<file path="src/rtl/tt_um_q5wan_4_bit_alu_pkg.sv">
// rtl/tt_um_q5wan_4_bit_alu_pkg.sv - opcodes and flag positions for the 4-bit ALU tile
package tt_um_q5wan_4_bit_alu_pkg;

   localparam logic [3:0] OP_ADD = 4'h0;
   localparam logic [3:0] OP_ADC = 4'h1;
   localparam logic [3:0] OP_SUB = 4'h2;
   localparam logic [3:0] OP_SBB = 4'h3;
   localparam logic [3:0] OP_AND = 4'h4;
   localparam logic [3:0] OP_OR  = 4'h5;
   localparam logic [3:0] OP_XOR = 4'h6;
   localparam logic [3:0] OP_NOT = 4'h7;
   localparam logic [3:0] OP_SHL = 4'h8;
   localparam logic [3:0] OP_SHR = 4'h9;
   localparam logic [3:0] OP_ASR = 4'hA;
   localparam logic [3:0] OP_ROL = 4'hB;
   localparam logic [3:0] OP_ROR = 4'hC;
   localparam logic [3:0] OP_INC = 4'hD;
   localparam logic [3:0] OP_DEC = 4'hE;
   localparam logic [3:0] OP_CMP = 4'hF;

   localparam int FLAG_C = 4;
   localparam int FLAG_Z = 5;
   localparam int FLAG_N = 6;
   localparam int FLAG_V = 7;

endpackage

</file>
<file path="src/rtl/tt_um_q5wan_4_bit_alu_core.sv">
// rtl/tt_um_q5wan_4_bit_alu_core.sv - combinational 4-bit ALU datapath with C/Z/N/V flags
module alu4_core
   import tt_um_q5wan_4_bit_alu_pkg::*;
(
   input  logic [3:0] i_a,
   input  logic [3:0] i_b,
   input  logic [3:0] i_op,
   input  logic       i_cin,
   output logic [3:0] o_r,
   output logic       o_c,
   output logic       o_z,
   output logic       o_n,
   output logic       o_v
);

   logic [3:0] w_addend;
   logic [3:0] w_subtr;
   logic       w_cy;
   logic       w_bw;
   logic [4:0] w_sum;
   logic [4:0] w_diff;
   logic       w_add_v;
   logic       w_sub_v;
   logic [3:0] w_r;
   logic       w_c;
   logic       w_v;
   logic       w_is_cmp;

   // INC/DEC share the adder/subtractor with a constant second operand.
   assign w_addend = (i_op == OP_INC) ? 4'd1 : i_b;
   assign w_subtr  = (i_op == OP_DEC) ? 4'd1 : i_b;
   assign w_cy     = (i_op == OP_ADC) & i_cin;
   assign w_bw     = (i_op == OP_SBB) & i_cin;
   assign w_sum    = {1'b0, i_a} + {1'b0, w_addend} + {4'd0, w_cy};
   assign w_diff   = {1'b0, i_a} - {1'b0, w_subtr} - {4'd0, w_bw};
   assign w_add_v  = (i_a[3] == w_addend[3]) && (w_sum[3] != i_a[3]);
   assign w_sub_v  = (i_a[3] != w_subtr[3]) && (w_diff[3] != i_a[3]);
   assign w_is_cmp = (i_op == OP_CMP);

   always_comb begin
      w_r = 4'd0;
      w_c = 1'b0;
      w_v = 1'b0;
      case (i_op)
         OP_ADD, OP_ADC, OP_INC: begin
            w_r = w_sum[3:0];
            w_c = w_sum[4];
            w_v = w_add_v;
         end
         OP_SUB, OP_SBB, OP_DEC: begin
            w_r = w_diff[3:0];
            w_c = ~w_diff[4];
            w_v = w_sub_v;
         end
         OP_AND: w_r = i_a & i_b;
         OP_OR:  w_r = i_a | i_b;
         OP_XOR: w_r = i_a ^ i_b;
         OP_NOT: w_r = ~i_a;
         OP_SHL: begin w_r = {i_a[2:0], 1'b0};   w_c = i_a[3]; end
         OP_SHR: begin w_r = {1'b0, i_a[3:1]};   w_c = i_a[0]; end
         OP_ASR: begin w_r = {i_a[3], i_a[3:1]}; w_c = i_a[0]; end
         OP_ROL: begin w_r = {i_a[2:0], i_a[3]}; w_c = i_a[3]; end
         OP_ROR: begin w_r = {i_a[0], i_a[3:1]}; w_c = i_a[0]; end
         OP_CMP: begin
            w_r = i_a;
            w_c = ~w_diff[4];
            w_v = w_sub_v;
         end
         default: w_r = 4'd0;
      endcase
   end

   // CMP passes A through but reports Z/N of the difference.
   assign o_r = w_r;
   assign o_c = w_c;
   assign o_v = w_v;
   assign o_z = w_is_cmp ? (w_diff[3:0] == 4'd0) : (w_r == 4'd0);
   assign o_n = w_is_cmp ? w_diff[3] : w_r[3];

endmodule

</file>
<file path="src/rtl/tt_um_q5wan_4_bit_alu.sv">
// rtl/tt_um_q5wan_4_bit_alu.sv - Tiny Tapeout top: pin mapping and registered ALU output
module tt_um_q5wan_4_bit_alu
   import tt_um_q5wan_4_bit_alu_pkg::*;
(
   input  logic       clk,
   input  logic       rst_n,
   input  logic       ena,
   input  logic [7:0] ui_in,
   input  logic [7:0] uio_in,
   output logic [7:0] uo_out,
   output logic [7:0] uio_out,
   output logic [7:0] uio_oe
);

   logic [3:0] w_r;
   logic       w_c;
   logic       w_z;
   logic       w_n;
   logic       w_v;
   logic [7:0] w_next;
   logic [7:0] r_out;
   logic       w_unused;

   alu4_core u_core (
      .i_a   (ui_in[3:0]),
      .i_b   (ui_in[7:4]),
      .i_op  (uio_in[3:0]),
      .i_cin (uio_in[4]),
      .o_r   (w_r),
      .o_c   (w_c),
      .o_z   (w_z),
      .o_n   (w_n),
      .o_v   (w_v)
   );

   always_comb begin
      w_next         = 8'd0;
      w_next[3:0]    = w_r;
      w_next[FLAG_C] = w_c;
      w_next[FLAG_Z] = w_z;
      w_next[FLAG_N] = w_n;
      w_next[FLAG_V] = w_v;
   end

   always_ff @(posedge clk or negedge rst_n) begin
      if (!rst_n) begin
         r_out <= 8'd0;
      end else if (ena) begin
         r_out <= w_next;
      end
   end

   assign uo_out   = r_out;
   assign uio_out  = 8'd0;
   assign uio_oe   = 8'd0;
   assign w_unused = &{1'b0, uio_in[7:5]};

endmodule

</file>
<file path="config.mk">
export PLATFORM = asap7
export DESIGN_NAME = tt_um_q5wan_4_bit_alu
export DESIGN_NICKNAME = d
export VERILOG_FILES = /design/src/rtl/tt_um_q5wan_4_bit_alu_pkg.sv /design/src/rtl/tt_um_q5wan_4_bit_alu_core.sv /design/src/rtl/tt_um_q5wan_4_bit_alu.sv
export SDC_FILE = /design/constraint.sdc
export NUM_CORES = 1
export LEC_CHECK = 0
export ABC_AREA = 1
export BUFFER_PORTS_ARGS = -buffer_cell BUFx4_ASAP7_75t_R
export CAP_MARGIN = 20
export CORE_MARGIN = 0.75
export CORE_UTILIZATION = 24
export CORNER = WC
export CTS_CLUSTER_DIAMETER = 30
export DETAILED_ROUTE_END_ITERATION = 7
export PLACE_DENSITY = 0.42
export SLEW_MARGIN = 5
export SYNTH_ARGS = -nofsm -noshare
export SYNTH_HDL_FRONTEND = slang
export SYNTH_SLANG_ARGS = --single-unit
</file>
<file path="constraint.sdc">
# times in ps, capacitances in fF
create_clock -name clk -period 1405 [get_ports clk]
set_input_delay 0 -clock clk [delete_from_list [all_inputs] [get_ports clk]]
set_output_delay 0 -clock clk [all_outputs]
set_load 2 [all_outputs]
</file>
=== After elaboration in Yosys (flattened, before gate mapping) ===
Cells that the tools add are included.

* Bits in registers: 8
* Word-level logic and storage cells: 48
* Output and inout bits: 24
* Input port bits: 19

* Bitwise operators: 7
* Reductions and logical operators: 10
* Equal/unequal tests: 19
* $add $sub $neg: 4
* Mux-type cells: 7

{| class="wikitable"
|+ Operators by type and width
! operator !! number
|-
| one-hot mux 4 bit (12 select lines) || 1
|-
| equality test 4 bit, second input constant || 8
|-
| equality test 4 x 3 -> 1 bit, second input constant || 4
|-
| logical NOT 4 bit || 3
|-
| OR reduction 3 bit || 3
|-
| equality test 4 x 2 -> 1 bit, second input constant || 2
|-
| 2-to-1 mux 4 bit || 2
|-
| adder 4 x 4 -> 5 bit || 1
|-
| adder 5 x 1 -> 5 bit || 1
|-
| subtractor 4 x 4 -> 5 bit || 1
|-
| subtractor 5 x 1 -> 5 bit || 1
|-
| AND 4 bit || 1
|-
| equality test 4 x 1 -> 1 bit, second input constant || 1
|-
| NOT 4 bit || 1
|-
| bitwise OR 4 bit || 1
|-
| one-hot mux 1 bit (4 select lines) || 1
|-
| OR reduction 4 bit || 1
|-
| XOR 4 bit || 1
|-
| inequality test 1 bit || 3
|-
| AND 1 bit || 2
|-
| logical AND 1 bit || 2
|-
| 2-to-1 mux 1 bit || 2
|-
| one-hot mux 1 bit (2 select lines) || 1
|-
| OR reduction 2 bit || 1
|-
| 2 further kinds || 2
|}

=== Depth between registers and ports, before layout ===
Gate-level depths: netlist (run 1).

* Depth after elaboration: 7
* Mapped depth: 19

=== Hierarchy ===
From an unflattened synthesis (run 1), not the netlist that was laid out.

* Cell total of the unflattened synthesis: 235
* Area, all modules: 25.034 um^2

{| class="wikitable"
|+ By module, submodules not included
! module !! cells each !! area an instance (um^2) !! instances
|-
| alu4_core || 183 || 18.240 || 1
|-
| tt_um_q5wan_4_bit_alu || 52 || 6.794 || 1
|}

=== Worst setup path after synthesis (run 1) ===
No wires, ideal clock.

* Path type: input -> register
* Start: in uio_in[3]
* End: reg r_out[5], in the netlist uo_out[5]
* Buffers on the path: 1
* Arrival time: 564.7 ps
* Required time: 1368.4 ps
* Cell stages on the path: 18
* Slack: 803.7 ps
* Cells stage by stage: BUFx6f > AND2x4 > NAND2x2 > NAND2x1 > FAx1 > FAx1 > INVx1 > AOI21x1 > FAx1 > INVx1 > AOI21x1 > NOR2x1 > NAND2x1 > OAI21x1 > NAND2x1 > NOR2x1 > NAND3x1 > AOI21x1

* Cells in the longest elaborated chain, start to end: 7

{| class="wikitable"
|+ Ends and longest elaborated chain
! element !! line !! text
|-
| from (decl) || tt_um_q5wan_4_bit_alu.sv:9 || <nowiki>input logic [7:0] uio_in,</nowiki>
|-
| equality test 4 bit, on equally long branches || tt_um_q5wan_4_bit_alu_core.sv:31, tt_um_q5wan_4_bit_alu_core.sv:44, tt_um_q5wan_4_bit_alu_core.sv:30 ||
|-
| 2-to-1 mux 4 bit, on equally long branches || tt_um_q5wan_4_bit_alu_core.sv:31, tt_um_q5wan_4_bit_alu_core.sv:30 ||
|-
| subtractor 4 x 4 -> 5 bit / adder 4 x 4 -> 5 bit (equally long branches) || tt_um_q5wan_4_bit_alu_core.sv:35, tt_um_q5wan_4_bit_alu_core.sv:34 ||
|-
| subtractor 5 x 1 -> 5 bit / adder 5 x 1 -> 5 bit (equally long branches) || tt_um_q5wan_4_bit_alu_core.sv:35, tt_um_q5wan_4_bit_alu_core.sv:34 ||
|-
| one-hot mux 4 bit (12 select lines) || tt_um_q5wan_4_bit_alu_core.sv:44 || <nowiki>case (i_op)</nowiki>
|-
| logical NOT 4 bit || tt_um_q5wan_4_bit_alu_core.sv:77 || <nowiki>assign o_z = w_is_cmp ? (w_diff[3:0] == 4'd0) : (w_r == 4'd0);</nowiki>
|-
| 2-to-1 mux 1 bit * || tt_um_q5wan_4_bit_alu_core.sv:77 ||
|-
| to (signal assigned) || tt_um_q5wan_4_bit_alu.sv:49 || <nowiki>r_out <= w_next;</nowiki>
|-
| to (decl) || tt_um_q5wan_4_bit_alu.sv:21 || <nowiki>logic [7:0] r_out;</nowiki>
|}

Mark *: on every way between the ends. The rest lies on a longest branch, timed or not.
A chain may end at the register's enable or synchronous reset.

=== Worst setup path after layout (run 1) ===
* Start: in uio_in[1]
* End: reg r_out[5], in the netlist uo_out[5]

Same word-level chain as after synthesis.

==> results of run 1 <==
critical path: stages:
cell	delay (ps)
BUFx4	44
INVx4	18
NOR2x2	21
NAND2x2	34
NAND2x1	36
FAx1	44
FAx1	59
INVx1	31
AOI21x1	46
FAx1	99
INVx1	37
AOI21x1	22
NOR2x1	22
NAND2x1	18
OAI21x1	30
NAND2x1	24
NOR2x1	22
NAND3x1	17
AOI21x1	18
how the worst min path moves through the flow:
| stage | from | to | slack, ps | cells after the start |
|---|---|---|---|---|
| after floorplan | rst_n | uo_out[0] | -28 | 0 |
| after global placement | rst_n | uo_out[2] | 5 | 1 |
| after detailed placement | rst_n | uo_out[2] | 5 | 1 |
| after CTS | rst_n | uo_out[2] | 19 | 4 |
| after global routing | ena | uo_out[0] | 19 | 3 |
| final | rst_n | uo_out[2] | 19 | 4 |
through the flow:
stage          std cells  cell area (µm²)  hold slack [ps]
2_1_floorplan        243             24.2            -28.2
3_3_place_gp         314             26.5             5.20
3_5_place_dp         314             26.5             5.09
4_1_cts              321             27.0             18.7
5_1_grt              321             27.0             19.4
6_report             321             27.0             19.4
cells in the mapped netlist:
library cell,instances
AND2x2,14
AND2x4,1
AND3x1,7
AND4x1,1
AO21x1,8
AO21x2,1
AO22x1,1
AOI21x1,12
AOI22x1,6
BUFx12f,1
BUFx2,19
BUFx4f,1
BUFx6f,3
DFFASRHQNx1,8
FAx1,5
INVx1,32
INVx2,1
INVx3,1
INVx4,1
MAJx2,1
NAND2x1,33
NAND2x2,5
NAND3x1,4
NOR2x1,27
NOR2x2,3
NOR3x1,1
OA21x2,3
OAI21x1,7
OAI22x1,1
OR2x2,1
OR3x1,4
TIEHIx1,1
TIELOx1,1
XNOR2x2,1
XOR2x1,1
XOR2x2,4
timing repair:
action,in CTS,in global routing
hold buffers,4,0
setup buffers,0,0
endpoints found under the hold margin,10,0
layout make-up:
class / instances / area (µm²)
Fill cell: 473 / 68.5
Multi-Input combinational cell: 152 / 16.3
Sequential cell: 8 / 3.03
Timing Repair Buffer: 27 / 2.64
Tap cell: 72 / 2.10
Inverter: 35 / 1.62
Tie cell: 24 / 1.05
Clock buffer: 3 / 0.219
metal layers:
metal  vias up  share of wire (%)
M7           -                  0
M6           0                  0
M5           0                3.3
M4          27                5.9
M3          68                 48
M2         867                 43
M1         689                  -
cells in the final DEF (no fill, tap or decap), drive strengths merged, types with 3 or more instances in the layout:
cell type  count
NOR2          30
XOR2           5
AND3           7
TIELO         16
NAND3          4
INV           35
OR3            4
AOI22          6
TIEHI          8
FA             5
DFFASRHQN      8
BUF           30
AOI21         12
AND2          15
OAI21          7
OA21           3
NAND2         38
AO21           9
cell families (layout without fill, tap and decap cells):
kind of cell / after synthesis / after routing / synth area share (%)
buffers and inverters: 59 / 65 / 16.4
AO/OA/AOI/OAI: 39 / 39 / 19.2
AND/OR/NAND/NOR: 101 / 101 / 41.8
XOR/XNOR: 6 / 6 / 4.20
other: 2 / 24 / 0.376
adder cells (fa/ha/maj): 6 / 6 / 4.95
flip-flops: 8 / 8 / 13.0
where the power goes:
group	total [mW]	switching [mW]	internal (mW)
logic	0.0163	0.00907	0.00701
registers	0.00580	0.000357	0.00542
clock network	0.00327	0.00158	0.00169
==> flow_metrics.tcl, run 1 <==
set metrics [dict create \
    cts_resized 0 \
    largest_register_ffs 8 \
    die_w_um 11.3 \
    routedWlPerCell_um 1.42 \
    drt_iter0_markers 26 \
    wl_m3_um 218 \
    worstSetupEndpoint "uo_out[5]" \
    routed_wirelength_um 456 \
    critPathLaunch "uio_in[1]" \
    m2_length_um 194 \
    grt_max_degree 12 \
    clock_skew_ps 0 \
    cts_tree "built" \
    syn_area_per_cell_um2 0.105 \
    grt_pass1_vias 1553 \
    yosysTopAreaCellShare_pct 13.0 \
    pin_count 43 \
    worst_slew_pin_slew_ps 149 \
    place_congestion 0.522 \
    ant_nets 0 \
    ys_ff_latch 8 \
    fin_crit_sh_pct 44.5 \
    synth.cell_area_um2 23.3 \
    drive_above_1_share_pct 26.9 \
    grt_pass1_wl_um 727 \
    r2r-start "uo_out[5]" \
    power_density_nw_per_um2 940 \
    wl_m4_um 27 \
    setup_viol 0 \
    fin_util_pct 28.3 \
    insertion_delay_ps 53 \
    core-area_um2 95.5 \
    cp.required_ps 1427 \
    initial_core_util_pct 24.4 \
    grt_use_total_pct 4.57 \
    yosys_warnings 1 \
    dieHeight_um 11.3 \
    clock-root-buffer "BUFx2" \
    rsz0062_at_grt "no" \
    use_m4_pct 0.675 \
    status "complete, no violations" \
    grt_util_m2_pct 11.0 \
    ir_worst_vdd_v 0.000300 \
    synth_area_leaders "DFFASRHQNx1, NAND2x1, NOR2x1" \
    critical_path_class "primary input to flip-flop" \
    ff2ff_setup_slack_ps 1226 \
    cp.arrival_ps 647 \
    portBuffers 23 \
    rr_worst_depth 3 \
    cts_htree_levels 1 \
    fin_ws_ps 780 \
    core.rowCount 36 \
    clock_path_buffers 2 \
    maxSlewViolCount 0 \
    vias 1651 \
    final_nets 275 \
    grt_util_m3_pct 9.01 \
    drc 0 \
    start_kind "primary input" \
    clkSinkCount 8 \
    timing.rr.end "uo_out[5]" \
    first_pass_iters 2 \
    hpwl_um 404 \
    drt-vias-per-instance 5.14 \
    hp-class "primary input to async pin" \
    path_clk_slew_ps 21 \
    yosysTopAreaCell "DFFASRHQNx1" \
    numCtsBuffers 3 \
    setup-tns-final_ps 0 \
    num_antenna_cells 0 \
    leakage_nw 254 \
    post-place-ws_ps 711 \
    max_cap_viol_count 0 \
    relSlewSlack_pct 53.4 \
    post-route-min-period_ps 625 \
    gr-max-usage-layer "M2" \
    synth_seq_area_share_pct 13.0 \
    critPathMaxFanout 9 \
    synthCells 221 \
    finalHoldViolations 0 \
    die_area_um2 129 \
    syn_to_final_growth_pct 16.0 \
    maxClockFrequency_ghz 1.60 \
    yosysUniqueCellTypes 36 \
    cp-end-kind "flip-flop" \
    power_uw 25.4 \
    grt-ovfl-total 0 \
]
Power figures use the tool's default switching activity.
==> run 2: changes to the inputs <==
--- a/config.mk
+++ b/config.mk
@@ -13,7 +13,7 @@
 export CORNER = WC
 export CTS_CLUSTER_DIAMETER = 30
 export DETAILED_ROUTE_END_ITERATION = 7
-export PLACE_DENSITY = 0.42
+export PLACE_DENSITY = 0.43
 export SLEW_MARGIN = 5
 export SYNTH_ARGS = -nofsm -noshare
 export SYNTH_HDL_FRONTEND = slang
==> constraint.sdc (replaced) <==
# times in ps, capacitances in fF
create_clock -name clk -period 558 [get_ports clk]
set_input_delay 0 -clock clk [delete_from_list [all_inputs] [get_ports clk]]
set_output_delay 0 -clock clk [all_outputs]
set_load 2 [all_outputs]
==> run 2 against run 1 <==
  * Utilization rose by 1.9 points
  * Highest routed layer unchanged
  * Worst setup slack worse by 730 ps
  * Non-clock buffer count grew 24
  * Largest power group unchanged
  * Largest cell class unchanged
  * Sequential power increased to 2.5 times the previous value
  * Register-to-register slack worse by 850 ps
  * Final cell count rose by 7.5%
  * Sequential cell count unchanged
  * Count of clock-buffer cells in the layout stayed put
  * Die area unchanged
  * Total power grew to 2.6 times the previous value
==> flow_metrics.tcl, run 2 (synthesis results as in run 1) <==
set metrics [dict create \
    status "complete, no violations" \
    clock_skew_ps 0 \
    rr_worst_depth 3 \
    clock-root-buffer "BUFx2" \
    hold_slack_ps 20.4 \
    placed_area_um2 28.3 \
    path_clk_slew_ps 21 \
    cp.required_ps 579 \
    die_area_um2 129 \
    initial_core_util_pct 24.4 \
    cp.arrival_ps 528 \
    portBuffers 23 \
    clkSinkCount 8 \
    critPathLaunch "uio_in[1]" \
    cts_htree_levels 1 \
    hpwl_um 438 \
    critical_path_class "primary input to flip-flop" \
    grt_max_degree 12 \
    pin_count 43 \
    core-area_um2 95.5 \
    fin_crit_sh_pct 90.8 \
    routedWlPerCell_um 1.41 \
    finalHoldViolations 0 \
    worstSetupEndpoint "uo_out[5]" \
    post-place-ws_ps -31.2 \
    die_w_um 11.3 \
    final_cell_area_um2 28.9 \
    power_density_nw_per_um2 2310 \
    grt_pass1_vias 1734 \
    post-route-min-period_ps 507 \
    critPathMaxFanout 3 \
    numCtsBuffers 3 \
    fin_util_pct 30.2 \
    setup_viol 0 \
    first_pass_iters 2 \
    drt-vias-per-instance 5.01 \
    dieHeight_um 11.3 \
    core.rowCount 36 \
    ant_nets 0 \
    grt_pass1_wl_um 800 \
    grt_use_total_pct 4.96 \
    p_sw_share_pct 42.7 \
    drc 0 \
    leakage_nw 285 \
    maxClockFrequency_ghz 1.97 \
    mostFrequentLayoutCell "NAND2x1" \
    largest_register_ffs 8 \
    syn_to_final_growth_pct 23.9 \
    layout_common_cells "NAND2x1, INVx1, BUFx2, NOR2x1, BUFx4" \
    timing.rr.end "uo_out[5]" \
    maxSlewViolCount 0 \
    p_switching_uw 28.4 \
    cts_tree "built" \
    power_frac_seq_pct 21.9 \
    routed_wirelength_um 487 \
    setup-tns-final_ps 0 \
    final_nets 299 \
    dp_cells 338 \
    relSlewSlack_pct 52.5 \
    worst_slew_pin_slew_ps 152 \
    insertion_delay_ps 53 \
    hp-class "primary input to async pin" \
    clock_path_buffers 2 \
    ir_worst_vdd_v 0.000693 \
    ff2ff_setup_slack_ps 378 \
    drt_iter0_markers 21 \
    fin_ws_ps 51.1 \
    vias 1727 \
    power_uw 66.6 \
    grt-ovfl-total 0 \
    start_kind "primary input" \
    clkPwrFrac_pct 12.2 \
    num_antenna_cells 0 \
    p_int_uw 37.9 \
    pwr-share-comb_pct 65.9 \
    rsz0062_at_grt "no" \
    r2r-start "uo_out[5]" \
    place_congestion 0.554 \
    cp-end-kind "flip-flop" \
    final_cells 345 \
    max_cap_viol_count 0 \
    drive_above_1_share_pct 33.7 \
]
## run 2: cell types whose count changed in the layout (fill, tap and decap cells not counted)
cell | previous run | this run
BUFx2 | 7 | 30
AND3x1 | 7 | 6
INVx4 | 1 | 0
INVx5 | 0 | 1
BUFx6f | 0 | 1
AND3x2 | 0 | 1
## run 2: area by class of cell
cell class | count | area [µm²]
well taps | 72 | 2.10
inverters | 35 | 1.63
fillers | 525 | 66.7
clock buffers | 3 | 0.219
flip-flops and latches | 8 | 3.03
tie cells | 24 | 1.05
multi-input cells | 152 | 16.4
repair buffers | 51 | 4.46
## run 2: what timing repair did
action	4_1_cts	5_1_grt
setup buffers	0	0
gates resized for setup	0	1
endpoints found under the hold margin	10	0
setup endpoints to repair	0	1
hold buffers	4	0
## run 2: worst min path at each step
stage          start   endpoint  slack, ps  depth (start not counted)
2_1_floorplan  rst_n  uo_out[0]        -28                          0
5_1_grt          ena  uo_out[0]         18                          3
4_1_cts        rst_n  uo_out[0]         19                          4
3_3_place_gp   rst_n  uo_out[2]          5                          1
3_5_place_dp   rst_n  uo_out[0]          5                          1
6_report       rst_n  uo_out[2]         20                          4
## run 2: critical path, stage by stage
cell and delay, ps:
BUFx4 34, AND2x2 33, AND3x2 46, FAx1 34
FAx1 46, INVx1 27, AOI21x1 30, FAx1 81
INVx1 34, AOI21x1 22, NOR2x1 21, NAND2x1 16
OAI21x1 23, NAND2x1 21, NOR2x1 22, NAND3x1 19
AOI21x1 17
## run 2: metal layers
| metal | vias up | wire (µm) | track usage (%) |
|---|---|---|---|
| M7 | - | 0 | 0 |
| M6 | 0 | 0 | 0 |
| M5 | 0 | 14 | 1.23 |
| M4 | 21 | 25 | 0.707 |
| M3 | 60 | 235 | 10.2 |
| M2 | 909 | 213 | 11.7 |
| M1 | 737 | - | - |
## run 2: power by group through the flow
| stage | registers, mW | clock network [mW] | logic [mW] |
|---|---|---|---|
| after floorplan | 0.0147 | 0 | 0.0341 |
| after global placement | 0.0148 | 0 | 0.0440 |
| after detailed placement | 0.0148 | 0 | 0.0440 |
| after CTS | 0.0146 | 0.00839 | 0.0444 |
| after global routing | 0.0147 | 0.00918 | 0.0467 |
| final | 0.0146 | 0.00816 | 0.0439 |
==> run 3: changes to the inputs <==
--- a/config.mk
+++ b/config.mk
@@ -13,7 +13,7 @@
 export CORNER = WC
 export CTS_CLUSTER_DIAMETER = 30
 export DETAILED_ROUTE_END_ITERATION = 7
-export PLACE_DENSITY = 0.43
+export PLACE_DENSITY_LB_ADDON = 0.2
 export SLEW_MARGIN = 5
 export SYNTH_ARGS = -nofsm -noshare
 export SYNTH_HDL_FRONTEND = slang
==> run 3 against run 2 <==
  * Cell area grew 0.20%
  * Sequential share of layout area is essentially flat
  * Combinational power hardly changed
  * Clock skew unchanged
  * Sequential cell count unchanged
  * Non-clock buffer count increased by 1
  * Total power increased by 0.33%
  * Largest power group unchanged
==> flow_metrics.tcl, run 3 (synthesis results as in run 1) <==
set metrics [dict create \
    drive_above_1_share_pct 33.6 \
    core.rowCount 36 \
    grt_pass1_vias 1675 \
    routedWlPerCell_um 1.40 \
    path_clk_slew_ps 21 \
    core-area_um2 95.5 \
    slowest_stage "FAx1" \
    drc 0 \
    cp_top_family "simple AND/OR/NAND/NOR gates" \
    cp-end-kind "flip-flop" \
    relSlewSlack_pct 53.1 \
    grt_max_degree 12 \
    portBuffers 23 \
    rsz0062_at_grt "no" \
    layout_common_cells "NAND2x1, INVx1, BUFx2, NOR2x1, BUFx4" \
    dieHeight_um 11.3 \
    drt_iter0_markers 17 \
    hpwl_um 435 \
    critPathMaxFanout 3 \
    finalHoldViolations 0 \
    cp.arrival_ps 541 \
    wl_m3_um 231 \
    cts_tree "built" \
    m2_length_um 212 \
    cp.required_ps 579 \
    cts_htree_levels 1 \
    dp_cells 338 \
    clock-root-buffer "BUFx2" \
    wl_m4_um 25 \
    drt-vias-per-instance 4.96 \
    critical_path_class "primary input to flip-flop" \
    crit_chain "BUFx4, AND2x2, AND3x1, FAx1, FAx1, INVx1, AOI21x1, FAx1, INVx1, AOI21x1, NOR2x1, NAND2x1, OAI21x1, NAND2x1, NOR2x1, NAND3x1, AOI21x1" \
    clock_path_buffers 2 \
    initial_core_util_pct 24.4 \
    die_w_um 11.3 \
    grt-ovfl-total 0 \
    critical_path_buf_inv_count 3 \
    routed_wirelength_um 483 \
    max_cap_viol_count 0 \
    post-route-min-period_ps 520 \
    leakage_nw 285 \
    worst_slew_pin_slew_ps 150 \
    clkSinkCount 8 \
    grt_use_total_pct 4.89 \
    ir_worst_vdd_v 0.000693 \
    numCtsBuffers 3 \
    final_cell_area_um2 28.9 \
    grt_pass1_wl_um 790 \
    ant_nets 0 \
    maxClockFrequency_ghz 1.92 \
    setup_viol 0 \
    clock_skew_ps 0 \
    status "complete, no violations" \
    place_congestion 0.550 \
    maxSlewViolCount 0 \
    syn_to_final_growth_pct 24.2 \
    hp-class "primary input to flip-flop" \
    final_cells 346 \
    vias 1717 \
    insertion_delay_ps 53 \
    fin_crit_sh_pct 93.1 \
    largest_register_ffs 8 \
    final_nets 300 \
    start_kind "primary input" \
    die_area_um2 129 \
    num_antenna_cells 0 \
    first_pass_iters 2 \
    mostFrequentLayoutCell "NAND2x1" \
    placed_area_um2 28.3 \
    slowest_delay_ps 83 \
    pin_count 43 \
    power_density_nw_per_um2 2310 \
]
## run 3: cell count changes in the layout (fill, tap and decap cells not counted), sizes merged
cell / before / now
BUF: 54 / 55
## run 3: power breakdown
part	internal, mW	switching [mW]
Sequential	0.0136	0.000898
Clock	0.00425	0.00391
Combinational	0.0201	0.0237
## run 3: what timing repair did
item	4_1_cts	5_1_grt
resized for setup	0	0
setup buffers	0	1
hold endpoints to repair	10	0
hold buffers	4	0
endpoints found under the setup margin	0	1
## run 3: per-layer routing
metal  vias up  share of wire (%)  track usage [%]
M3          56                 48             9.98
M2         903                 44             11.6
M4          19                5.2            0.836
M6           0                  0                0
M5           0                2.9             1.13
M1         739                  -                -
M7           -                  0                0
## run 3: tightest hold or removal path, stage by stage
cell and delay (ps):
BUFx2 23, BUFx4 42, NOR2x1 19, AOI21x1 12
## run 3: final timing paths
path / start / end / slack [ps] / depth (start not counted)
worst max-delay path: uio_in[1] / uo_out[5] / 38 / 17
worst max register to register: uo_out[5] / uo_out[5] / 379 / 3
worst min register to register: uo_out[7] / uo_out[7] / 83 / 1
min in group asynchronous: rst_n / uo_out[1] / 21 / 4
worst min-delay path: ena / uo_out[5] / 20 / 4
max in group asynchronous: rst_n / uo_out[4] / 517 / 4
## run 3: through the flow
| step | power, mW | TNS (ps) | util (%) | hold WS (ps) | worst slack, ps |
|---|---|---|---|---|---|
| 2_1_floorplan | 0.0488 | -59.3 | - | -28.2 | -36.1 |
| 3_3_place_gp | 0.0587 | -45.6 | 29.7 | 5.37 | -20.6 |
| 3_5_place_dp | 0.0588 | -82.6 | 29.7 | 5.12 | -32.8 |
| 4_1_cts | 0.0673 | 0 | 30.2 | 19.6 | 26.6 |
| 5_1_grt | 0.0706 | 0 | 30.3 | 20.0 | 1.99 |
| 6_report | 0.0668 | 0 | 30.3 | 20.1 | 38.3 |
## run 3: layout make-up
cell class	instances	area, µm²
Sequential cell	8	3.03
Tap cell	72	2.10
Inverter	35	1.63
Timing Repair Buffer	52	4.53
Clock buffer	3	0.219
Multi-Input combinational cell	152	16.3
Fill cell	503	66.6
Tie cell	24	1.05
